The PDK used here is ASAP7 with modified .lib files: the timing, capacitance and power values were changed, while the .lef, .gds and wire RC files are unchanged. All results below are for the modified .lib, and differ from what the original PDK gives.

## config.mk

```make
export PLATFORM = asap7
export DESIGN_NAME = fetch_stage_flat
export DESIGN_NICKNAME = d
export VERILOG_FILES = /design/src/rtl/fetch_pkg.sv /design/src/rtl/fetch_stage_if.sv /design/src/rtl/fetch_stage_ifid_reg.sv /design/src/rtl/fetch_stage.sv /design/src/flat_wrapper.sv
export SDC_FILE = /design/constraint.sdc
export NUM_CORES = 1
export LEC_CHECK = 0
export BUFFER_PORTS_ARGS = -buffer_cell BUFx2_ASAP7_75t_R
export CELL_PAD_IN_SITES_DETAIL_PLACEMENT = 2
export CELL_PAD_IN_SITES_GLOBAL_PLACEMENT = 2
export CORE_MARGIN = 1.5
export CORE_UTILIZATION = 30
export CORNER = WC
export DETAILED_ROUTE_END_ITERATION = 7
export GPL_TIMING_DRIVEN = 0
export HOLD_SLACK_MARGIN = 15.0
export PLACE_DENSITY_LB_ADDON = 0.1
export SYNTH_ARGS = -nofsm -noshare
export SYNTH_HDL_FRONTEND = slang
export SYNTH_SLANG_ARGS = --single-unit
export WC_NLDM_LIB_FILES = /design/modified/asap7sc7p5t_AO_RVT_SS_nldm_211120.lib /design/modified/asap7sc7p5t_INVBUF_RVT_SS_nldm_220122.lib /design/modified/asap7sc7p5t_OA_RVT_SS_nldm_211120.lib /design/modified/asap7sc7p5t_SIMPLE_RVT_SS_nldm_211120.lib /design/modified/asap7sc7p5t_SEQ_RVT_SS_nldm_220123.lib
```

## constraint.sdc

```tcl
# times in ps, capacitances in fF
create_clock -name clk -period 470 [get_ports clk]
set_input_delay 23.5 -clock clk [delete_from_list [all_inputs] [get_ports clk]]
set_output_delay 23.5 -clock clk [all_outputs]
set_load 2 [all_outputs]
```

## src/rtl/fetch_pkg.sv

```systemverilog
// Shared types and defaults for the instruction-fetch stage.
package fetch_pkg;

    typedef enum logic [1:0] {
        REQ     = 2'd0,
        WAIT    = 2'd1,
        HOLD    = 2'd2,
        DISCARD = 2'd3
    } fetch_state_e;

    localparam logic [31:0] RESET_PC_DEF  = 32'h0000_0000;
    localparam logic [31:0] NOP_INSTR_DEF = 32'h0000_0000;
    localparam int          PC_INC        = 4;

endpackage

```

## src/rtl/fetch_stage_if.sv

```systemverilog
// Instruction-memory request/response bus, single outstanding request.
interface fetch_stage_if #(
    parameter int ADDR_W = 32
);
    logic              imem_req;
    logic [ADDR_W-1:0] imem_addr;
    logic              imem_ready;
    logic              imem_rvalid;
    logic [31:0]       imem_rdata;

    modport master (
        output imem_req, imem_addr,
        input  imem_ready, imem_rvalid, imem_rdata
    );

    modport slave (
        input  imem_req, imem_addr,
        output imem_ready, imem_rvalid, imem_rdata
    );
endinterface

```

## src/rtl/fetch_stage_ifid_reg.sv

```systemverilog
// IF/ID pipeline register: flush beats hold beats load; otherwise a bubble.
module ifid_reg #(
    parameter int          ADDR_W    = 32,
    parameter logic [31:0] NOP_INSTR = 32'h0000_0000
) (
    input  logic              clk,
    input  logic              rst_n,
    input  logic              flush,
    input  logic              enable,
    input  logic              load,
    input  logic [31:0]       load_instr,
    input  logic [ADDR_W-1:0] load_pc,
    input  logic [ADDR_W-1:0] load_pc4,
    output logic              ifid_valid,
    output logic [31:0]       ifid_instr,
    output logic [ADDR_W-1:0] ifid_pc,
    output logic [ADDR_W-1:0] ifid_pc4
);

    always_ff @(posedge clk or negedge rst_n) begin
        if (!rst_n) begin
            ifid_valid <= 1'b0;
            ifid_instr <= NOP_INSTR;
            ifid_pc    <= '0;
            ifid_pc4   <= '0;
        end else if (flush) begin
            ifid_valid <= 1'b0;
            ifid_instr <= NOP_INSTR;
        end else if (!enable) begin
            ifid_valid <= ifid_valid;
        end else if (load) begin
            ifid_valid <= 1'b1;
            ifid_instr <= load_instr;
            ifid_pc    <= load_pc;
            ifid_pc4   <= load_pc4;
        end else begin
            // pc fields are kept so a bubble still carries the last link value
            ifid_valid <= 1'b0;
            ifid_instr <= NOP_INSTR;
        end
    end

endmodule

```

## src/rtl/fetch_stage.sv

```systemverilog
// Fetch stage: PC, single-outstanding imem FSM, one-entry skid and the IF/ID register.
module fetch_stage
    import fetch_pkg::*;
#(
    parameter int                ADDR_W    = 32,
    parameter logic [ADDR_W-1:0] RESET_PC  = ADDR_W'(RESET_PC_DEF),
    parameter logic [31:0]       NOP_INSTR = NOP_INSTR_DEF
) (
    input  logic              clk,
    input  logic              rst_n,
    input  logic              enable_1,
    input  logic              reset1,
    input  logic              redirect_valid,
    input  logic [ADDR_W-1:0] redirect_pc,
    fetch_stage_if.master     imem,
    output logic              ifid_valid,
    output logic [31:0]       ifid_instr,
    output logic [ADDR_W-1:0] ifid_pc,
    output logic [ADDR_W-1:0] ifid_pc4
);

    fetch_state_e      state, state_n;
    logic [ADDR_W-1:0] pc, pc_n, pc_plus4;
    logic [31:0]       skid, skid_n;
    logic              hs;
    logic              ld_vld;
    logic [31:0]       ld_instr;

    assign pc_plus4       = pc + ADDR_W'(PC_INC);
    assign hs             = (state == REQ) && imem.imem_ready && rst_n;
    assign imem.imem_req  = rst_n && (state == REQ);
    assign imem.imem_addr = pc;

    always_ff @(posedge clk or negedge rst_n) begin
        if (!rst_n) begin
            state <= REQ;
            pc    <= RESET_PC;
            skid  <= NOP_INSTR;
        end else begin
            state <= state_n;
            pc    <= pc_n;
            skid  <= skid_n;
        end
    end

    always_comb begin
        state_n  = state;
        pc_n     = pc;
        skid_n   = skid;
        ld_vld   = 1'b0;
        ld_instr = imem.imem_rdata;
        case (state)
            REQ: if (hs) state_n = WAIT;
            WAIT: begin
                if (imem.imem_rvalid) begin
                    if (!enable_1) begin
                        skid_n  = imem.imem_rdata;
                        state_n = HOLD;
                    end else begin
                        // a simultaneous flush drops the word; same pc is refetched
                        state_n = REQ;
                        if (!reset1) begin
                            ld_vld = 1'b1;
                            pc_n   = pc_plus4;
                        end
                    end
                end
            end
            HOLD: begin
                if (enable_1) begin
                    ld_instr = skid;
                    state_n  = REQ;
                    if (!reset1) begin
                        ld_vld = 1'b1;
                        pc_n   = pc_plus4;
                    end
                end
            end
            DISCARD: if (imem.imem_rvalid) state_n = REQ;
            default: state_n = REQ;
        endcase

        if (redirect_valid) begin
            pc_n   = redirect_pc;
            skid_n = NOP_INSTR;
            ld_vld = 1'b0;
            // any request still in flight must have its response swallowed
            if (hs || (((state == WAIT) || (state == DISCARD)) && !imem.imem_rvalid))
                state_n = DISCARD;
            else
                state_n = REQ;
        end
    end

    ifid_reg #(
        .ADDR_W    (ADDR_W),
        .NOP_INSTR (NOP_INSTR)
    ) u_ifid (
        .clk        (clk),
        .rst_n      (rst_n),
        .flush      (reset1),
        .enable     (enable_1),
        .load       (ld_vld),
        .load_instr (ld_instr),
        .load_pc    (pc),
        .load_pc4   (pc_plus4),
        .ifid_valid (ifid_valid),
        .ifid_instr (ifid_instr),
        .ifid_pc    (ifid_pc),
        .ifid_pc4   (ifid_pc4)
    );

endmodule

```

## src/flat_wrapper.sv

```systemverilog
// flat-port wrapper written by rule: the top's interface ports become plain ports
module fetch_stage_flat import fetch_pkg::*;
#(
    parameter int                ADDR_W    = 32,
    parameter logic [ADDR_W-1:0] RESET_PC  = ADDR_W'(RESET_PC_DEF),
    parameter logic [31:0]       NOP_INSTR = NOP_INSTR_DEF
)
  (clk, rst_n, enable_1, reset1, redirect_valid, redirect_pc, ifid_valid, ifid_instr, ifid_pc, ifid_pc4, imem_imem_req, imem_imem_addr, imem_imem_ready, imem_imem_rvalid, imem_imem_rdata);
  fetch_stage_if #(.ADDR_W(ADDR_W)) imem_i ();
  input  logic clk;
  input  logic rst_n;
  input  logic enable_1;
  input  logic reset1;
  input  logic redirect_valid;
  input  logic [ADDR_W-1:0] redirect_pc;
  output logic ifid_valid;
  output logic [31:0] ifid_instr;
  output logic [ADDR_W-1:0] ifid_pc;
  output logic [ADDR_W-1:0] ifid_pc4;
  output wire logic [$bits(imem_i.imem_req)-1:0] imem_imem_req;
  output wire logic [$bits(imem_i.imem_addr)-1:0] imem_imem_addr;
  input wire logic [$bits(imem_i.imem_ready)-1:0] imem_imem_ready;
  input wire logic [$bits(imem_i.imem_rvalid)-1:0] imem_imem_rvalid;
  input wire logic [$bits(imem_i.imem_rdata)-1:0] imem_imem_rdata;
  assign imem_imem_req = imem_i.imem_req;
  assign imem_imem_addr = imem_i.imem_addr;
  assign imem_i.imem_ready = imem_imem_ready;
  assign imem_i.imem_rvalid = imem_imem_rvalid;
  assign imem_i.imem_rdata = imem_imem_rdata;
  fetch_stage #(.ADDR_W(ADDR_W), .RESET_PC(RESET_PC), .NOP_INSTR(NOP_INSTR)) u_core (.clk(clk), .rst_n(rst_n), .enable_1(enable_1), .reset1(reset1), .redirect_valid(redirect_valid), .redirect_pc(redirect_pc), .imem(imem_i), .ifid_valid(ifid_valid), .ifid_instr(ifid_instr), .ifid_pc(ifid_pc), .ifid_pc4(ifid_pc4));
endmodule
```

## asap7_excerpts/config.mk

```make
# From asap7/config.mk (excerpt)
# The design's config.mk overrides what is set with ?=.
export DONT_USE_CELLS          = *x1p*_ASAP7* *xp*_ASAP7*
export DONT_USE_CELLS          += SDF* ICG*
export PLACE_DENSITY ?= 0.60
export MIN_ROUTING_LAYER       ?= M2
export MIN_CLK_ROUTING_LAYER   ?= M4
export MAX_ROUTING_LAYER       ?= M7
```

## asap7_excerpts/tech.lef

```lef
# From asap7/lef/asap7_tech_1x_201209.lef (excerpt)
LAYER M2
  TYPE ROUTING ;
  DIRECTION HORIZONTAL ;
  WIDTH 0.018 ;
  PITCH 0.045 0.036 ;
END M2
LAYER M3
  TYPE ROUTING ;
  DIRECTION VERTICAL ;
  PITCH 0.036 ;
  WIDTH 0.018 ;
END M3
LAYER M4
  TYPE ROUTING ;
  DIRECTION HORIZONTAL ;
  PITCH 0.048 ;
  WIDTH 0.024 ;
END M4
LAYER M5
  TYPE ROUTING ;
  DIRECTION VERTICAL ;
  PITCH 0.048 ;
  WIDTH 0.024 ;
END M5
LAYER M6
  TYPE ROUTING ;
  DIRECTION HORIZONTAL ;
  PITCH 0.064 ;
  WIDTH 0.032 ;
END M6
LAYER M7
  TYPE ROUTING ;
  DIRECTION VERTICAL ;
  PITCH 0.064 ;
  WIDTH 0.032 ;
  TYPE ROUTING ;
  DIRECTION VERTICAL ;
END M7
# From asap7/lef/asap7sc7p5t_28_R_1x_220121a.lef (excerpt)
SITE asap7sc7p5t
  CLASS CORE ;
  SIZE 0.054 BY 0.270 ;
END asap7sc7p5t
```

## asap7_excerpts/setRC.tcl

```tcl
# From asap7/setRC.tcl (excerpt)
# Resistance in kohm and capacitance in fF, per um of wire. Final timing uses extracted values instead.
set_layer_rc -layer M2 -resistance 4.62311E-02 -capacitance 1.84542E-01
set_layer_rc -layer M3 -resistance 3.63251E-02 -capacitance 1.53955E-01
set_layer_rc -layer M4 -resistance 2.03083E-02 -capacitance 1.89434E-01
set_layer_rc -layer M5 -resistance 1.93005E-02 -capacitance 1.71593E-01
set_layer_rc -layer M6 -resistance 1.18619E-02 -capacitance 1.76146E-01
set_layer_rc -layer M7 -resistance 1.25311E-02 -capacitance 1.47030E-01
set_wire_rc -signal -resistance 3.23151E-02 -capacitance 1.73323E-01
set_wire_rc -clock -resistance 5.13971E-02 -capacitance 1.44549E-01
```

## asap7_excerpts/modified/cells.lib

```liberty
/* Modified .lib (not the original ASAP7 values) */
/* An excerpt, not the whole library; the values are the modified ones that the flow read. It holds,
   for a selection of cell families, the type with the most total area after synthesis (run 1). Some
   cells of the worst setup path after layout (run 1) are included. Delay tables are given for some
   arcs of that path, cut to the rows and columns near its slews and loads. Where several tables fit
   an arc's edges, the slowest sets its delay; tables that set no delay on this path are left out.
   The other tables are samples, cut to their first index points. Units and nominal conditions, the
   same in each file, are given once. Other cells, attributes and tables are omitted. */
/* /design/modified/asap7sc7p5t_AO_RVT_SS_nldm_211120.lib (modified) */
library (asap7sc7p5t_AO_RVT_SS_nldm_211120) {
  delay_model : table_lookup;
  capacitive_load_unit (1,ff);
  leakage_power_unit : "1pW";
  time_unit : "1ps";
  voltage_unit : "1V";
  nom_voltage : 0.63;
  lu_table_template (delay_template_7x7_x1) {
    variable_1 : input_net_transition;
    variable_2 : total_output_net_capacitance;
  }
  power_lut_template (power_template_7x7_x1) {
    variable_1 : input_transition_time;
    variable_2 : total_output_net_capacitance;
  }
  cell (AO221x1_ASAP7_75t_R) {
    area : 0.1458;
    pin (Y) {
      direction : output;
      function : "(A1 * A2) + (B1 * B2) + (C)";
      timing () {
        related_pin : "C";
        timing_sense : positive_unate;
        timing_type : combinational;
        when : "(A1 * !A2 * B1 * !B2)";
        cell_fall (delay_template_7x7_x1) {
          index_1 ("20, 40, 80");
          index_2 ("0.72, 1.44");
          values ( \
            "28.2892, 31.5632", \
            "30.9139, 34.1825", \
            "35.6194, 39.002" \
          );
        }
      }
    }
    pin (A1) {
      direction : input;
      capacitance : 0.612017;
      rise_capacitance : 0.608047;
      fall_capacitance : 0.612017;
    }
    pin (A2) {
      direction : input;
      capacitance : 0.566535;
      rise_capacitance : 0.565263;
      fall_capacitance : 0.566535;
    }
    pin (B1) {
      direction : input;
      capacitance : 0.677118;
      rise_capacitance : 0.676963;
      fall_capacitance : 0.677118;
    }
    pin (B2) {
      direction : input;
      capacitance : 0.631485;
      rise_capacitance : 0.631485;
      fall_capacitance : 0.625758;
    }
    pin (C) {
      direction : input;
      capacitance : 0.627053;
      rise_capacitance : 0.621187;
      fall_capacitance : 0.627053;
    }
  }
  cell (AO32x1_ASAP7_75t_R) {
    area : 0.11664;
    leakage_power () {
      value : 1282.13;
    }
    pin (Y) {
      direction : output;
      function : "(A1 * A2 * A3) + (B1 * B2)";
      internal_power () {
        related_pin : "B2";
        when : "(!A1 * !A2 * !A3 * B1)";
        rise_power (power_template_7x7_x1) {
          index_1 ("5, 10, 20");
          index_2 ("0.72, 1.44");
          values ( \
            "0.0498473, 0.0513854", \
            "0.0489976, 0.0505997", \
            "0.0478426, 0.0492722" \
          );
        }
      }
    }
    pin (A1) {
      direction : input;
      capacitance : 0.653769;
      rise_capacitance : 0.649748;
      fall_capacitance : 0.653769;
    }
    pin (A2) {
      direction : input;
      capacitance : 0.535996;
      rise_capacitance : 0.535996;
      fall_capacitance : 0.532241;
    }
    pin (A3) {
      direction : input;
      capacitance : 0.603616;
      rise_capacitance : 0.603616;
      fall_capacitance : 0.598268;
    }
    pin (B1) {
      direction : input;
      capacitance : 0.581549;
      rise_capacitance : 0.581549;
      fall_capacitance : 0.58122;
    }
    pin (B2) {
      direction : input;
      capacitance : 0.522332;
      rise_capacitance : 0.522332;
      fall_capacitance : 0.516466;
    }
  }
}
/* /design/modified/asap7sc7p5t_INVBUF_RVT_SS_nldm_220122.lib (modified) */
library (asap7sc7p5t_INVBUF_RVT_SS_nldm_211120) {
  lu_table_template (delay_template_7x7_x1) {
    variable_1 : input_net_transition;
    variable_2 : total_output_net_capacitance;
  }
  power_lut_template (power_template_7x7_x1) {
    variable_1 : input_transition_time;
    variable_2 : total_output_net_capacitance;
  }
  cell (BUFx2_ASAP7_75t_R) {
    area : 0.0729;
    leakage_power () {
      value : 2677.98;
    }
    pin (Y) {
      direction : output;
      function : "A";
    }
    pin (A) {
      direction : input;
      capacitance : 0.59767;
      rise_capacitance : 0.59767;
      fall_capacitance : 0.597522;
    }
  }
  cell (BUFx3_ASAP7_75t_R) {
    area : 0.08748;
    pin (Y) {
      direction : output;
      function : "A";
      timing () {
        related_pin : "A";
        timing_sense : positive_unate;
        timing_type : combinational;
        cell_fall (delay_template_7x7_x1) {
          index_1 ("20, 40, 80");
          index_2 ("5.76, 11.52");
          values ( \
            "22.3043, 28.0047", \
            "26.2649, 31.9629", \
            "32.6294, 38.4547" \
          );
        }
      }
    }
    pin (A) {
      direction : input;
      capacitance : 0.693494;
      rise_capacitance : 0.693434;
      fall_capacitance : 0.693494;
    }
  }
  cell (INVx1_ASAP7_75t_R) {
    area : 0.04374;
    leakage_power () {
      value : 820.303;
    }
    pin (Y) {
      direction : output;
      function : "!A";
      timing () {
        related_pin : "A";
        timing_sense : negative_unate;
        timing_type : combinational;
        cell_rise (delay_template_7x7_x1) {
          index_1 ("5, 10, 20");
          index_2 ("0.72, 1.44, 2.88");
          values ( \
            "9.63795, 14.1846, 23.1623", \
            "11.3543, 15.9323, 24.9204", \
            "14.7537, 19.4279, 28.4361" \
          );
        }
      }
      internal_power () {
        related_pin : "A";
        rise_power (power_template_7x7_x1) {
          index_1 ("5, 10");
          index_2 ("0.72, 1.44, 2.88");
          values ( \
            "0.0757439, 0.0769132, 0.0777445", \
            "0.0735787, 0.0752454, 0.0762252" \
          );
        }
      }
    }
    pin (A) {
      direction : input;
      capacitance : 0.74082;
      rise_capacitance : 0.74082;
      fall_capacitance : 0.739983;
    }
  }
}
/* /design/modified/asap7sc7p5t_OA_RVT_SS_nldm_211120.lib (modified) */
library (asap7sc7p5t_OA_RVT_SS_nldm_211120) {
  lu_table_template (delay_template_7x7_x1) {
    variable_1 : input_net_transition;
    variable_2 : total_output_net_capacitance;
  }
  cell (OA211x2_ASAP7_75t_R) {
    area : 0.11664;
    pin (Y) {
      direction : output;
      function : "(A1 * B * C) + (A2 * B * C)";
      timing () {
        related_pin : "B";
        timing_sense : positive_unate;
        timing_type : combinational;
        when : "(A1 * A2 * C)";
        cell_fall (delay_template_7x7_x1) {
          index_1 ("10, 20, 40");
          index_2 ("1.44, 2.88");
          values ( \
            "50.0194, 55.7467", \
            "52.9658, 58.6907", \
            "59.4282, 65.1492" \
          );
        }
      }
    }
    pin (A1) {
      direction : input;
      capacitance : 0.683302;
      rise_capacitance : 0.679582;
      fall_capacitance : 0.683302;
    }
    pin (A2) {
      direction : input;
      capacitance : 0.726919;
      rise_capacitance : 0.726919;
      fall_capacitance : 0.726239;
    }
    pin (B) {
      direction : input;
      capacitance : 0.551062;
      rise_capacitance : 0.551062;
      fall_capacitance : 0.543502;
    }
    pin (C) {
      direction : input;
      capacitance : 0.566486;
      rise_capacitance : 0.566486;
      fall_capacitance : 0.556086;
    }
  }
  cell (OA21x2_ASAP7_75t_R) {
    area : 0.10206;
    leakage_power () {
      value : 2795.16;
    }
    pin (Y) {
      direction : output;
      function : "(A1 * B) + (A2 * B)";
    }
    pin (A1) {
      direction : input;
      capacitance : 0.774638;
      rise_capacitance : 0.76758;
      fall_capacitance : 0.774638;
    }
    pin (A2) {
      direction : input;
      capacitance : 0.819815;
      rise_capacitance : 0.819815;
      fall_capacitance : 0.818639;
    }
    pin (B) {
      direction : input;
      capacitance : 0.802728;
      rise_capacitance : 0.802728;
      fall_capacitance : 0.793576;
    }
  }
}
/* /design/modified/asap7sc7p5t_SIMPLE_RVT_SS_nldm_211120.lib (modified) */
library (asap7sc7p5t_SIMPLE_RVT_SS_nldm_211120) {
  lu_table_template (delay_template_7x7_x1) {
    variable_1 : input_net_transition;
    variable_2 : total_output_net_capacitance;
  }
  cell (AND3x1_ASAP7_75t_R) {
    area : 0.08748;
    leakage_power () {
      value : 1372.1;
    }
    pin (Y) {
      direction : output;
      function : "(A * B * C)";
      timing () {
        related_pin : "A";
        timing_sense : positive_unate;
        timing_type : combinational;
        cell_rise (delay_template_7x7_x1) {
          index_1 ("5, 10, 20");
          index_2 ("0.72, 1.44, 2.88");
          values ( \
            "27.8322, 32.8953, 41.679", \
            "28.8828, 33.916, 42.7248", \
            "31.2909, 36.339, 45.1416" \
          );
        }
      }
    }
    pin (A) {
      direction : input;
      capacitance : 0.768135;
      rise_capacitance : 0.765864;
      fall_capacitance : 0.768135;
    }
    pin (B) {
      direction : input;
      capacitance : 0.715586;
      rise_capacitance : 0.715586;
      fall_capacitance : 0.702778;
    }
    pin (C) {
      direction : input;
      capacitance : 0.71448;
      rise_capacitance : 0.71448;
      fall_capacitance : 0.699196;
    }
  }
  cell (NAND2x1_ASAP7_75t_R) {
    area : 0.08748;
    leakage_power () {
      value : 1631.84;
    }
    pin (Y) {
      direction : output;
      function : "(!A) + (!B)";
      timing () {
        related_pin : "A";
        timing_sense : negative_unate;
        timing_type : combinational;
        cell_rise (delay_template_7x7_x1) {
          index_1 ("5, 10, 20");
          index_2 ("0.72, 1.44, 2.88");
          values ( \
            "11.3222, 14.9123, 21.9412", \
            "12.5658, 16.1867, 23.2448", \
            "15.2416, 18.8406, 25.8989" \
          );
        }
      }
    }
    pin (A) {
      direction : input;
      capacitance : 1.21162;
      rise_capacitance : 1.21162;
      fall_capacitance : 1.16907;
    }
    pin (B) {
      direction : input;
      capacitance : 1.21102;
      rise_capacitance : 1.2109;
      fall_capacitance : 1.21102;
    }
  }
  cell (NOR2x1_ASAP7_75t_R) {
    area : 0.08748;
    leakage_power () {
      value : 1460.73;
    }
    pin (Y) {
      direction : output;
      function : "(!A * !B)";
      timing () {
        related_pin : "A";
        timing_sense : negative_unate;
        timing_type : combinational;
        cell_rise (delay_template_7x7_x1) {
          index_1 ("5, 10, 20");
          index_2 ("0.72, 1.44, 2.88");
          values ( \
            "9.90074, 13.2023, 19.7334", \
            "11.0595, 14.3856, 20.9435", \
            "13.0656, 16.4165, 23.0143" \
          );
        }
      }
    }
    pin (A) {
      direction : input;
      capacitance : 0.968411;
      rise_capacitance : 0.940485;
      fall_capacitance : 0.968411;
    }
    pin (B) {
      direction : input;
      capacitance : 0.984324;
      rise_capacitance : 0.984324;
      fall_capacitance : 0.982549;
    }
  }
  cell (OR4x1_ASAP7_75t_R) {
    area : 0.10206;
    leakage_power () {
      value : 908.996;
    }
    pin (Y) {
      direction : output;
      function : "(A) + (B) + (C) + (D)";
    }
    pin (A) {
      direction : input;
      capacitance : 0.781123;
      rise_capacitance : 0.781123;
      fall_capacitance : 0.77715;
    }
    pin (B) {
      direction : input;
      capacitance : 0.718931;
      rise_capacitance : 0.709908;
      fall_capacitance : 0.718931;
    }
    pin (C) {
      direction : input;
      capacitance : 0.713253;
      rise_capacitance : 0.702105;
      fall_capacitance : 0.713253;
    }
    pin (D) {
      direction : input;
      capacitance : 0.740174;
      rise_capacitance : 0.72656;
      fall_capacitance : 0.740174;
    }
  }
  cell (OR4x2_ASAP7_75t_R) {
    area : 0.11664;
    pin (Y) {
      direction : output;
      function : "(A) + (B) + (C) + (D)";
      timing () {
        related_pin : "A";
        timing_sense : positive_unate;
        timing_type : combinational;
        cell_fall (delay_template_7x7_x1) {
          index_1 ("20, 40, 80");
          index_2 ("5.76, 11.52, 23.04");
          values ( \
            "81.6554, 99.1882, 129.074", \
            "85.9595, 103.5, 133.415", \
            "96.2698, 113.807, 143.751" \
          );
        }
      }
    }
    pin (A) {
      direction : input;
      capacitance : 0.778891;
      rise_capacitance : 0.778891;
      fall_capacitance : 0.77485;
    }
    pin (B) {
      direction : input;
      capacitance : 0.715953;
      rise_capacitance : 0.707826;
      fall_capacitance : 0.715953;
    }
    pin (C) {
      direction : input;
      capacitance : 0.712608;
      rise_capacitance : 0.703025;
      fall_capacitance : 0.712608;
    }
    pin (D) {
      direction : input;
      capacitance : 0.737832;
      rise_capacitance : 0.724655;
      fall_capacitance : 0.737832;
    }
  }
  cell (OR5x1_ASAP7_75t_R) {
    area : 0.11664;
    pin (Y) {
      direction : output;
      function : "(A) + (B) + (C) + (D) + (E)";
      timing () {
        related_pin : "E";
        timing_sense : positive_unate;
        timing_type : combinational;
        cell_fall (delay_template_7x7_x1) {
          index_1 ("20, 40, 80");
          index_2 ("0.72, 1.44, 2.88, 5.76");
          values ( \
            "70.7649, 77.5629, 88.2921, 105.64", \
            "73.7248, 80.5193, 91.2769, 108.604", \
            "78.6938, 85.4626, 96.1757, 113.535" \
          );
        }
      }
    }
    pin (A) {
      direction : input;
      capacitance : 0.681112;
      rise_capacitance : 0.681112;
      fall_capacitance : 0.678176;
    }
    pin (B) {
      direction : input;
      capacitance : 0.612982;
      rise_capacitance : 0.604189;
      fall_capacitance : 0.612982;
    }
    pin (C) {
      direction : input;
      capacitance : 0.610804;
      rise_capacitance : 0.599357;
      fall_capacitance : 0.610804;
    }
    pin (D) {
      direction : input;
      capacitance : 0.612608;
      rise_capacitance : 0.599126;
      fall_capacitance : 0.612608;
    }
    pin (E) {
      direction : input;
      capacitance : 0.665055;
      rise_capacitance : 0.650178;
      fall_capacitance : 0.665055;
    }
  }
  cell (TIEHIx1_ASAP7_75t_R) {
    area : 0.04374;
    leakage_power () {
      value : 0.947957;
    }
    pin (H) {
      direction : output;
      function : "1";
    }
  }
  cell (XNOR2x2_ASAP7_75t_R) {
    area : 0.16038;
    leakage_power () {
      value : 5215.14;
    }
    pin (Y) {
      direction : output;
      function : "(A * B) + (!A * !B)";
      timing () {
        related_pin : "A";
        timing_sense : positive_unate;
        timing_type : combinational;
        when : "B";
        cell_rise (delay_template_7x7_x1) {
          index_1 ("5, 10");
          index_2 ("1.44, 2.88, 5.76");
          values ( \
            "21.9136, 25.9578, 32.9454", \
            "22.823, 26.8686, 33.8569" \
          );
        }
      }
    }
    pin (A) {
      direction : input;
      capacitance : 0.893169;
      rise_capacitance : 0.892363;
      fall_capacitance : 0.893169;
    }
    pin (B) {
      direction : input;
      capacitance : 0.850203;
      rise_capacitance : 0.850203;
      fall_capacitance : 0.765912;
    }
  }
}
/* /design/modified/asap7sc7p5t_SEQ_RVT_SS_nldm_220123.lib (modified) */
library (asap7sc7p5t_SEQ_RVT_SS_nldm_220123) {
  lu_table_template (delay_template_7x7) {
    variable_1 : input_net_transition;
    variable_2 : total_output_net_capacitance;
  }
  power_lut_template (passive_power_template_7x1) {
    variable_1 : input_transition_time;
  }
  cell (DFFASRHQNx1_ASAP7_75t_R) {
    area : 0.37908;
    leakage_power () {
      value : 5646.19;
    }
    pin (QN) {
      direction : output;
      function : "IQN";
      timing () {
        related_pin : "CLK";
        timing_sense : non_unate;
        timing_type : rising_edge;
        cell_fall (delay_template_7x7) {
          index_1 ("10, 20");
          index_2 ("2.88, 5.76, 11.52, 23.04");
          values ( \
            "65.565, 78.2973, 98.5726, 134.59", \
            "67.8485, 80.5864, 100.849, 136.907" \
          );
        }
      }
    }
    pin (CLK) {
      direction : input;
      capacitance : 0.429642;
      rise_capacitance : 0.429642;
      fall_capacitance : 0.429062;
      internal_power () {
        when : "(!D * !RESETN * !SETN * !QN)";
        rise_power (passive_power_template_7x1) {
          index_1 ("5, 10, 20");
          values ( \
            "0.176182, 0.174878, 0.172811" \
          );
        }
      }
    }
    pin (D) {
      direction : input;
      capacitance : 0.522533;
      rise_capacitance : 0.522533;
      fall_capacitance : 0.516476;
    }
    pin (RESETN) {
      direction : input;
      capacitance : 0.696985;
      rise_capacitance : 0.696985;
      fall_capacitance : 0.694055;
    }
    pin (SETN) {
      direction : input;
      capacitance : 1.01615;
      rise_capacitance : 1.01615;
      fall_capacitance : 1.01564;
    }
    ff (IQN,IQNN) {
      clear : "!SETN";
      clocked_on : "CLK";
      next_state : "!D";
      preset : "!RESETN";
    }
  }
}
```

(results with the modified .lib)
---- Word level (Yosys, flattened, before mapping) ----
Cells that the tools add are included.
operators by class
  equal/unequal tests ..................... 7
  bitwise operators ....................... 1
  muxes and demuxes ....................... 29
  $add $sub $neg .......................... 1
  reduce and logical (&&, ||, !) cells .... 16
operators with widths
  operator                                                                 count
  32-bit 2-to-1 mux                                                        12
  32-bit case mux with 2 select lines                                      1
  32-bit by 3-bit adder with 32-bit output, second input constant          1
  2-bit 2-to-1 mux                                                         7
  3-bit inequality test, second input constant                             3
  2-bit case mux with 4 select lines                                       1
  1-bit 2-to-1 mux                                                         7
  2-bit nonzero test                                                       3
  2-bit equality test, second input constant                               2
  1-bit logical AND                                                        4
  2-bit AND reduction                                                      2
  4-bit AND reduction                                                      1
  3-bit by 2-bit inequality test with 1-bit output, second input constant  1
  3-bit AND reduction                                                      1
  3-bit nonzero test                                                       1
  2-bit by 1-bit equality test with 1-bit output, second input constant    1
  2-bit logical NOT                                                        1
  1-bit logical OR                                                         2
  1-bit case mux with 2 select lines                                       1
  1-bit logical NOT                                                        1
  1-bit inverter                                                           1
storage, ports and cells
  output and inout port bits .............. 130
  register bits ........................... 163
  word-level logic and storage cells ...... 61

---- Longest topological paths before layout ----
Gate-level depths: netlist (run 1).
  word-level depth ........................ 8
  mapped depth ............................ 8
  depth with buffers taken out ............ 5

---- Cells and area by module ----
Synthesis (run 1) repeated with hierarchy kept, for this count alone.
unflattened totals
  cell total of the unflattened synthesis .. 950
  area, all modules ....................... 131.249 sq um
by module, submodules not included
  module       area an instance (sq um)  cells an instance  instances
  ifid_reg     67.797                    467                1
  fetch_stage  63.452                    483                1

---- Worst setup path before layout (run 1) ----
Ideal clock, no wire load.
  kind .................................... register to register
  from .................................... reg u_core.pc[6], in the netlist u_core.imem.imem_addr[6]
  to ...................................... reg u_core.pc[20], in the netlist u_core.imem.imem_addr[20]
  data arrival time ....................... 411.8 ps
  required time ........................... 463.2 ps
  clock period less this slack ............ 418.6 ps
  stages on the path, launching flop included .. 7
  path slack .............................. 51.4 ps
  cell sequence ........................... DFFASRHQNx1 OR5x1 BUFx3 OR4x1 OR5x1 OA211x2 AO221x1
on the way
  word-level cells in the longest chain between the ends .. 6
ends and longest elaborated chain
  item                                          RTL line                              text
  start, declared                               fetch_stage.sv:23                     logic [ADDR_W-1:0] pc, pc_n, pc_plus4;
  start signal, assigned                        fetch_stage.sv:41                     pc <= pc_n;
  32-bit by 3-bit adder with 32-bit output (*)  fetch_stage.sv:29                     assign pc_plus4 = pc + ADDR_W'(PC_INC);
  32-bit 2-to-1 mux (*)                         fetch_stage.sv:62, fetch_stage.sv:73
  32-bit 2-to-1 mux (*)                         fetch_stage.sv:56                     if (!enable_1) begin
  32-bit 2-to-1 mux                             fetch_stage.sv:55                     if (imem.imem_rvalid) begin
  32-bit case mux with 2 select lines (*)       fetch_stage.sv:52                     case (state)
  32-bit 2-to-1 mux (*)                         fetch_stage.sv:83                     if (redirect_valid) begin
Mark *: on every way between the ends. The rest lies on a longest branch, timed or not. The select of a mux whose other input is x is not followed.
A chain may end at the register's enable or synchronous reset.

---- Worst setup path after layout (run 1) ----
Ends and elaborated chain as after synthesis.

---- The excerpt's cells in the synthesized netlist (run 1) ----
cells by type
  cell type         count  total area (sq um)
  DFFASRHQNx1       161    61.032
  AO32x1            72     8.398
  INVx1             169    7.392
  BUFx2             61     4.447
  AND3x1            48     4.199
  OA21x2            34     3.470
  NAND2x1           33     2.887
  AO221x1           16     2.333
  OR4x1             13     1.327
  NOR2x1            11     0.962
  XNOR2x2           5      0.802
  OA211x2           6      0.700
  OR5x1             5      0.583
  BUFx3             1      0.087
  TIEHIx1           1      0.044
  other types (13)  153    15.207
  all cells         789    113.870

---- Slew, load and delay along the final worst setup path (run 1) ----
Extracted parasitics: loads include the wires, and delays are computed at the effective capacitance, not at the whole load.
start of the path
  kind .................................... register to register
  clock arrival at the launching flip-flop .. 72.4 ps
arcs
  cell type    pins       transitions   wire delay to the input (ps)  slew at the input (ps)  fanout  load (fF)  arc delay (ps)
  DFFASRHQNx1  CLK -> QN  rise -> fall  0.0                           13.2                    6       6.37       80.9
  OR5x1        E -> Y     fall -> fall  0.6                           59.1                    1       0.73       76.1
  BUFx3        A -> Y     fall -> fall  0.1                           24.9                    10      10.89      27.8
  OR4x2        A -> Y     fall -> fall  1.3                           26.5                    5       6.13       83.4
  OR5x1        E -> Y     fall -> fall  1.8                           52.7                    2       1.96       85.9
  OA211x2      B -> Y     fall -> fall  0.1                           38.7                    2       2.25       62.1
  AO221x1      C -> Y     fall -> fall  0.3                           26.6                    1       0.60       28.6
end of the path
  data arrival time ....................... 521.5 ps
  required time ........................... 533.9 ps
  path slack .............................. 12.3 ps

(results with the modified .lib)
==> results of run 1 <==
[through the flow]
step / std cells / utilization, % / total power, uW
2_1_floorplan: 949 / - / 570
3_3_place_gp: 1291 / 37.5 / 698
3_5_place_dp: 1293 / 37.7 / 702
4_1_cts: 1584 / 44.1 / 956
5_1_grt: 1585 / 44.1 / 992
6_report: 1585 / 44.1 / 947
[layer usage]
metal  vias up  GRT usage, %
M5           2          2.59
M3         492          20.5
M7           -             0
M6           0             0
M2        5886          19.9
M4         139          3.02
M1        3818             -
[how the worst max path moves through the flow]
| stage | startpoint | end | depth (start not counted) |
|---|---|---|---|
| 5_1_grt | u_core.imem.imem_addr[6] | u_core.imem.imem_addr[20] | 6 |
| 2_1_floorplan | u_core.imem.imem_addr[6] | u_core.imem.imem_addr[20] | 6 |
| 6_report | u_core.imem.imem_addr[6] | u_core.imem.imem_addr[20] | 6 |
| 3_5_place_dp | u_core.imem.imem_addr[6] | u_core.imem.imem_addr[20] | 6 |
| 3_3_place_gp | rst_n | u_core.state[1] | 4 |
| 4_1_cts | u_core.imem.imem_addr[6] | u_core.imem.imem_addr[20] | 6 |
[flip-flops by register name (all words and copies together), names as in the netlist]
| name | cells |
|---|---|
| u_core.u_ifid.ifid_pc | 32 |
| u_core.imem.imem_addr | 32 |
| u_core.skid | 32 |
| u_core.u_ifid.ifid_valid | 1 |
| u_core.u_ifid.ifid_instr | 32 |
| u_core.u_ifid.ifid_pc4 | 30 |
| u_core.state | 2 |
[logic make-up (layout without fill, tap and decap cells)]
kind of cell / after synthesis / count (layout) / synth area share [%]
buf+inv: 232 / 726 / 10.6
other cells: 1 / 161 / 0.0384
xor+xnor: 5 / 5 / 0.704
simple gates: 150 / 150 / 12.0
flops: 161 / 161 / 53.6
compound gates: 240 / 240 / 23.1
[placed cells by master, fill, tap and decap left out]
cell and n:
BUFx2 527, INVx1 169, DFFASRHQNx1 161, TIEHIx1 161
AO21x1 83, AO32x1 72, AND3x1 48, OA21x2 34
NAND2x1 33, AO221x1 16, BUFx10 16, OR2x2 13
OR4x1 12, AND2x2 12, OR3x1 11, NOR2x1 11
AOI21x1 7, AOI211x1 7, OA211x2 6, OAI21x1 6
OR5x1 5, XNOR2x2 5, AO22x1 5, BUFx6f 4
AO222x2 3, INVx2 3, NOR3x1 2, AND4x1 2
BUFx4 2, BUFx8 2, BUFx24 2, BUFx3 1
OR4x2 1, AOI221x1 1
[layout make-up]
cell class	count	area, sq um	share of cell area (%)
tie	161	7.04	4.29
clock inverter	3	0.175	0.106
inverter	169	7.39	4.50
clock buffer	28	4.59	2.80
buffer	63	4.68	2.85
tap	142	4.14	2.52
multi-input combinational	395	40.7	24.8
sequential	161	61.0	37.1
timing repair buffer	463	34.5	21.0
[tightest hold or removal path, delay by kind of cell]
family                 cells  cell delay [ps]
buffers and inverters      2               25
AOI/OAI and AO/OA          1               17
and+or+nand+nor            1               20
[power by group through the flow]
stage	clock (uW)	combinational, uW	sequential [uW]
5_1_grt	240	401	351
4_1_cts	229	380	347
2_1_floorplan	0	226	344
6_report	226	375	347
3_5_place_dp	0	352	350
3_3_place_gp	0	349	349
[timing repair]
action | in CTS | in global routing
endpoints found under the hold margin | 143 | 1
endpoints found under the setup margin | 0 | 1
resized for setup | 0 | 1
hold buffers | 260 | 1
==> run_results.csv, run 1 <==
group,metric,value,unit
global_route,grt_pass1_wl,5990,microns
critical_path,reg2reg_setup_slack,12,ps
place,port_buffers,200,
synthesis,post-synth-top-area-cell,"DFFASRHQNx1",
min_path,hold_depth,4,
critical_path,critPathTopFamily,"simple AND/OR/NAND/NOR gates",
clock_tree,cts_setup_buffers,0,
synthesis,yosysSeqAreaShare,53.6,%
power,leakage,2.07,uW
clock_tree,clock-root-buffer,"BUFx4",
global_route,grt_pass1_vias,10200,
detailed_routing,first_pass_iters,4,
clock_tree,clk_latency,74,ps
detailed_routing,postRouteAntennaNets,0,
min_path,worstHoldEndpoint,"u_core.imem.imem_addr[29]",
cells_and_area,fillers,2562,
sta,fin_skew,5.81,ps
synthesis,synth_most_common_cell,"INVx1",
sta,worstMarginPinSlew,181,ps
power,swShare,42.7,%
floorplanning,die_x,22.5,microns
min_path,min_path_type,"input pin to register",
cells_and_area,synthToLayoutAreaGrowth,44.3,%
detailed_routing,vias,10300,
global_route,grt_start_max_net_pins,60,
place,gp_congestion,0.552,
floorplanning,rows,71,
sta,finalSetupViolations,0,
synthesis,yosys_warnings,1,
synthesis,ys_async_sr_fraction,100,%
power,p_switching,405,uW
synthesis,netlist_instances,789,
global_route,grt_usage,9.50,%
critical_path,worstSetupPathType,"register to register",
synthesis,yosysUniqueCellTypes,28,
power,p_clk_share,23.8,%
power,intPower,540,uW
power,combPwrFrac,39.6,%
floorplanning,die_area,505,sq um
detailed_routing,drc,0,
floorplanning,core-area,373,sq um
sta,layout_setup_ws,12.3,ps
power,power.density,5760,nW/um^2
critical_path,slowest_delay,86,ps
synthesis,post_synth_instance_area,114,sq um
global_route,grt_remaining_overflow,0,
floorplanning,die_h,22.5,microns
critical_path,worstReg2RegEnd,"u_core.imem.imem_addr[20]",
detailed_routing,finalWirelength,3980,microns
sta,max_freq,2190,MHz
critical_path,setup.worst_path.start_class,"register",
cells_and_area,nNetsFinal,1502,
floorplanning,io_pins,201,
critical_path,reg2reg_depth,6,
sta,finalCriticalPeriod,458,ps
detailed_routing,m3WireLength,2060,microns
flow_run,cap_viol_max_count,0,
critical_path,path_cells,"OR5x1, BUFx3, OR4x2, OR5x1, OA211x2, AO221x1",
cells_and_area,final_cell_area,164,sq um
synthesis,ys_ff_latch,161,
synthesis,avgSynthCellArea,0.144,sq um
sta,hold_viol,0,
synthesis,dominantRegCellSynth,"DFFASRHQNx1",
critical_path,cp_slowest_cell,"OR5x1",
detailed_routing,routedWlPerCell,2.51,microns
clock_tree,clk_pin_slew,13,ps
cells_and_area,drive_gt1_share,43.7,%
floorplanning,start_util,30.6,%
min_path,min-delay-start,"redirect_pc[29]",
synthesis,synth_top_area_share,53.6,%
clock_tree,numCtsBuffers,17,
place,post_dp_cell_area,140,sq um
cells_and_area,insertedDiodeCount,0,
sta,slew_headroom,43.3,%
place,preCtsSetupSlack,15.2,ps
synthesis,netlist_top_cells_area,"DFFASRHQNx1 54%, AO32x1 7.4%, INVx1 6.5%",
run_status,outcome,"complete, no violations",
sta,slew_viol_final,0,
place,dpl.hpwl,2770,microns
critical_path,crit_arrival,522,ps
synthesis,yosys-top-cells-count,"169 x INVx1, 161 x DFFASRHQNx1, 83 x AO21x1",
sta,rsz0062_at_grt,"no",
detailed_routing,route.m4.wl,275,microns
critical_path,end_kind,"register",
sta,setup-tns-final,0,ps
critical_path,required,534,ps
clock_tree,numClockSinks,161,
detailed_routing,viasPerCell,6.52,
critical_path,crit_top_cell,"OR5x1",
sta,timing.hold.ws,19.5,ps
detailed_routing,drt-initial-drc-count,169,
clock_tree,cts_tree,"built",
critical_path,critPathBufInv,1,
critical_path,r2r_start,"u_core.imem.imem_addr[6]",
clock_tree,htree_levels,4,
power,ir_drop,2.20,mV
clock_tree,clock_path_buffers,2,
sta,timing.final.crit_share,97.4,%
critical_path,cp_max_fo,10,
detailed_routing,wl_m2,1510,microns
power,p_seq_share,36.6,%
No activity file was read; power rests on OpenSTA's default activity.
==> run 2, diff against run 1 <==
--- a/config.mk
+++ b/config.mk
@@ -15,6 +15,7 @@
 export GPL_TIMING_DRIVEN = 0
 export HOLD_SLACK_MARGIN = 15.0
 export PLACE_DENSITY_LB_ADDON = 0.1
+export SETUP_SLACK_MARGIN = 50.0
 export SYNTH_ARGS = -nofsm -noshare
 export SYNTH_HDL_FRONTEND = slang
 export SYNTH_SLANG_ARGS = --single-unit
(results with the modified .lib)
==> run_results.csv, run 2 (synthesis gave the netlist of run 1 again) <==
group,metric,value,unit
sta,max_freq,2430,MHz
sta,fin_skew,5.48,ps
power,power.density,5750,nW/um^2
detailed_routing,drt-initial-drc-count,176,
floorplanning,core-area,373,sq um
clock_tree,clock_path_buffers,2,
cells_and_area,synthToLayoutAreaGrowth,45.1,%
cells_and_area,seq_area,61.0,sq um
power,combPwrFrac,40.0,%
power,p_seq_share,36.3,%
clock_tree,clk_latency,74,ps
sta,hold_viol,0,
power,ir_drop,2.18,mV
global_route,grt_pass1_wl,6000,microns
cells_and_area,final_cell_mix,"537 x BUFx2, 168 x INVx1, 161 x DFFASRHQNx1, 161 x TIEHIx1, 83 x AO21x1",
clock_tree,numCtsBuffers,17,
sta,slew_headroom,43.9,%
cells_and_area,drive_gt1_share,44.3,%
place,preCtsSetupSlack,15.2,ps
cells_and_area,fillers,2571,
critical_path,critPathBufInv,0,
floorplanning,start_util,30.6,%
min_path,min_path_type,"input pin to register",
clock_tree,cts_tree,"built",
sta,slew_viol_final,0,
clock_tree,clock-root-buffer,"BUFx4",
floorplanning,rows,71,
floorplanning,die_x,22.5,microns
sta,layout_setup_ws,59.1,ps
critical_path,path_cells,"OR5x1, OR5x1, OR3x1, OA211x2, AO21x1",
sta,worstMarginPinSlew,180,ps
sta,timing.final.crit_share,87.4,%
critical_path,end_kind,"register",
floorplanning,die_h,22.5,microns
cells_and_area,insertedDiodeCount,0,
detailed_routing,vias,10500,
critical_path,crit_arrival,476,ps
run_status,outcome,"complete, no violations",
critical_path,setup.worst_path.start_class,"register",
global_route,grt_usage,9.51,%
detailed_routing,drc,0,
detailed_routing,viasPerCell,6.56,
clock_tree,clk_pin_slew,13,ps
power,p_switching,406,uW
power,total_power,949,uW
power,swShare,42.7,%
clock_tree,numClockSinks,161,
cells_and_area,multiInputGateArea,40.8,sq um
detailed_routing,routedWlPerCell,2.50,microns
critical_path,cp_max_fo,5,
detailed_routing,finalWirelength,3990,microns
power,leakage,2.09,uW
global_route,grt_pass1_vias,10200,
critical_path,worstSetupPathType,"register to register",
floorplanning,die_area,505,sq um
sta,rsz0062_at_grt,"no",
place,dpl.hpwl,2770,microns
place,gp_congestion,0.552,
sta,finalCriticalPeriod,411,ps
critical_path,crit_top_cell,"OR5x1",
detailed_routing,postRouteAntennaNets,0,
clock_tree,htree_levels,4,
cells_and_area,nNetsFinal,1513,
critical_path,cp_slowest_cell,"OR5x1",
critical_path,slowest_delay,93,ps
flow_run,cap_viol_max_count,0,
power,p_clk_share,23.7,%
detailed_routing,first_pass_iters,4,
global_route,grt_start_max_net_pins,60,
place,port_buffers,200,
sta,finalSetupViolations,0,
global_route,grt_remaining_overflow,0,
cells_and_area,final_common_cell,"BUFx2",
power,intPower,542,uW
critical_path,required,535,ps
critical_path,critPathTopFamily,"simple AND/OR/NAND/NOR gates",
floorplanning,io_pins,201,
==> run 2: metrics by stage <==
stage / util (%) / setup TNS [ps] / instances / instance area [sq um] / hold WS, ps
floorplan: - / 0 / 949 / 121 / 5.99
global placement: 37.5 / -21.6 / 1291 / 140 / 43.8
detailed placement: 37.7 / 0 / 1293 / 140 / 43.7
CTS: 44.2 / 0 / 1589 / 165 / 15.3
global route: 44.3 / 0 / 1596 / 165 / 15.6
finish: 44.3 / 0 / 1596 / 165 / 19.7
==> run 2: repair_timing <==
| item | in CTS | in global routing |
|---|---|---|
| gates cloned | 0 | 0 |
| setup buffers | 5 | 6 |
| gates resized for setup | 1 | 3 |
| pin swaps | 2 | 2 |
| endpoints found under the hold margin | 143 | 1 |
| setup endpoints to repair | 4 | 40 |
| hold buffers | 260 | 1 |
==> run 2: layout make-up <==
| type | count | share of cell area [%] |
|---|---|---|
| Buffer | 63 | 2.85 |
| Clock buffer | 28 | 2.78 |
| Clock inverter | 3 | 0.106 |
| Inverter | 169 | 4.48 |
| Multi-Input combinational cell | 395 | 24.7 |
| Sequential cell | 161 | 36.9 |
| Tap cell | 142 | 2.51 |
| Tie cell | 161 | 4.26 |
| Timing Repair Buffer | 474 | 21.4 |
==> run 2: path summary, 6_finish.rpt <==
| check | start | end | slack, ps | depth (start not counted) |
|---|---|---|---|---|
| worst max-delay path | u_core.imem.imem_addr[23] | u_core.u_ifid.ifid_pc4[29] | 59 | 5 |
| worst min-delay path | redirect_pc[29] | u_core.imem.imem_addr[29] | 20 | 4 |
| worst max register to register | u_core.imem.imem_addr[23] | u_core.u_ifid.ifid_pc4[29] | 59 | 5 |
| worst min register to register | u_core.u_ifid.ifid_pc[2] | u_core.u_ifid.ifid_pc[2] | 52 | 1 |
| max in group asynchronous | rst_n | u_core.u_ifid.ifid_pc4[30] | 379 | 5 |
| min in group asynchronous | rst_n | u_core.u_ifid.ifid_pc4[19] | 34 | 6 |
==> run 2: power by group through the flow <==
stage / clock [uW] / sequential [uW] / combinational, uW
after CTS: 229 / 345 / 383
after floorplan: 0 / 344 / 226
after global routing: 240 / 349 / 405
final: 225 / 345 / 380
after global placement: 0 / 349 / 349
after detailed placement: 0 / 350 / 352
==> run 2: worst min-delay path: stages <==
cell,delay [ps]
BUFx2,13
BUFx2,13
AO22x1,17
OR3x1,20
==> run 2: per-layer routing <==
layer  up-vias  wire length [microns]  global-route usage, %
M2        5981                   1500                   19.9
M5           2                    134                   2.59
M4         143                    284                   3.02
M1        3840                      -                      -
M6           0                      0                      0
M3         509                   2070                   20.6
M7           -                      0                      0
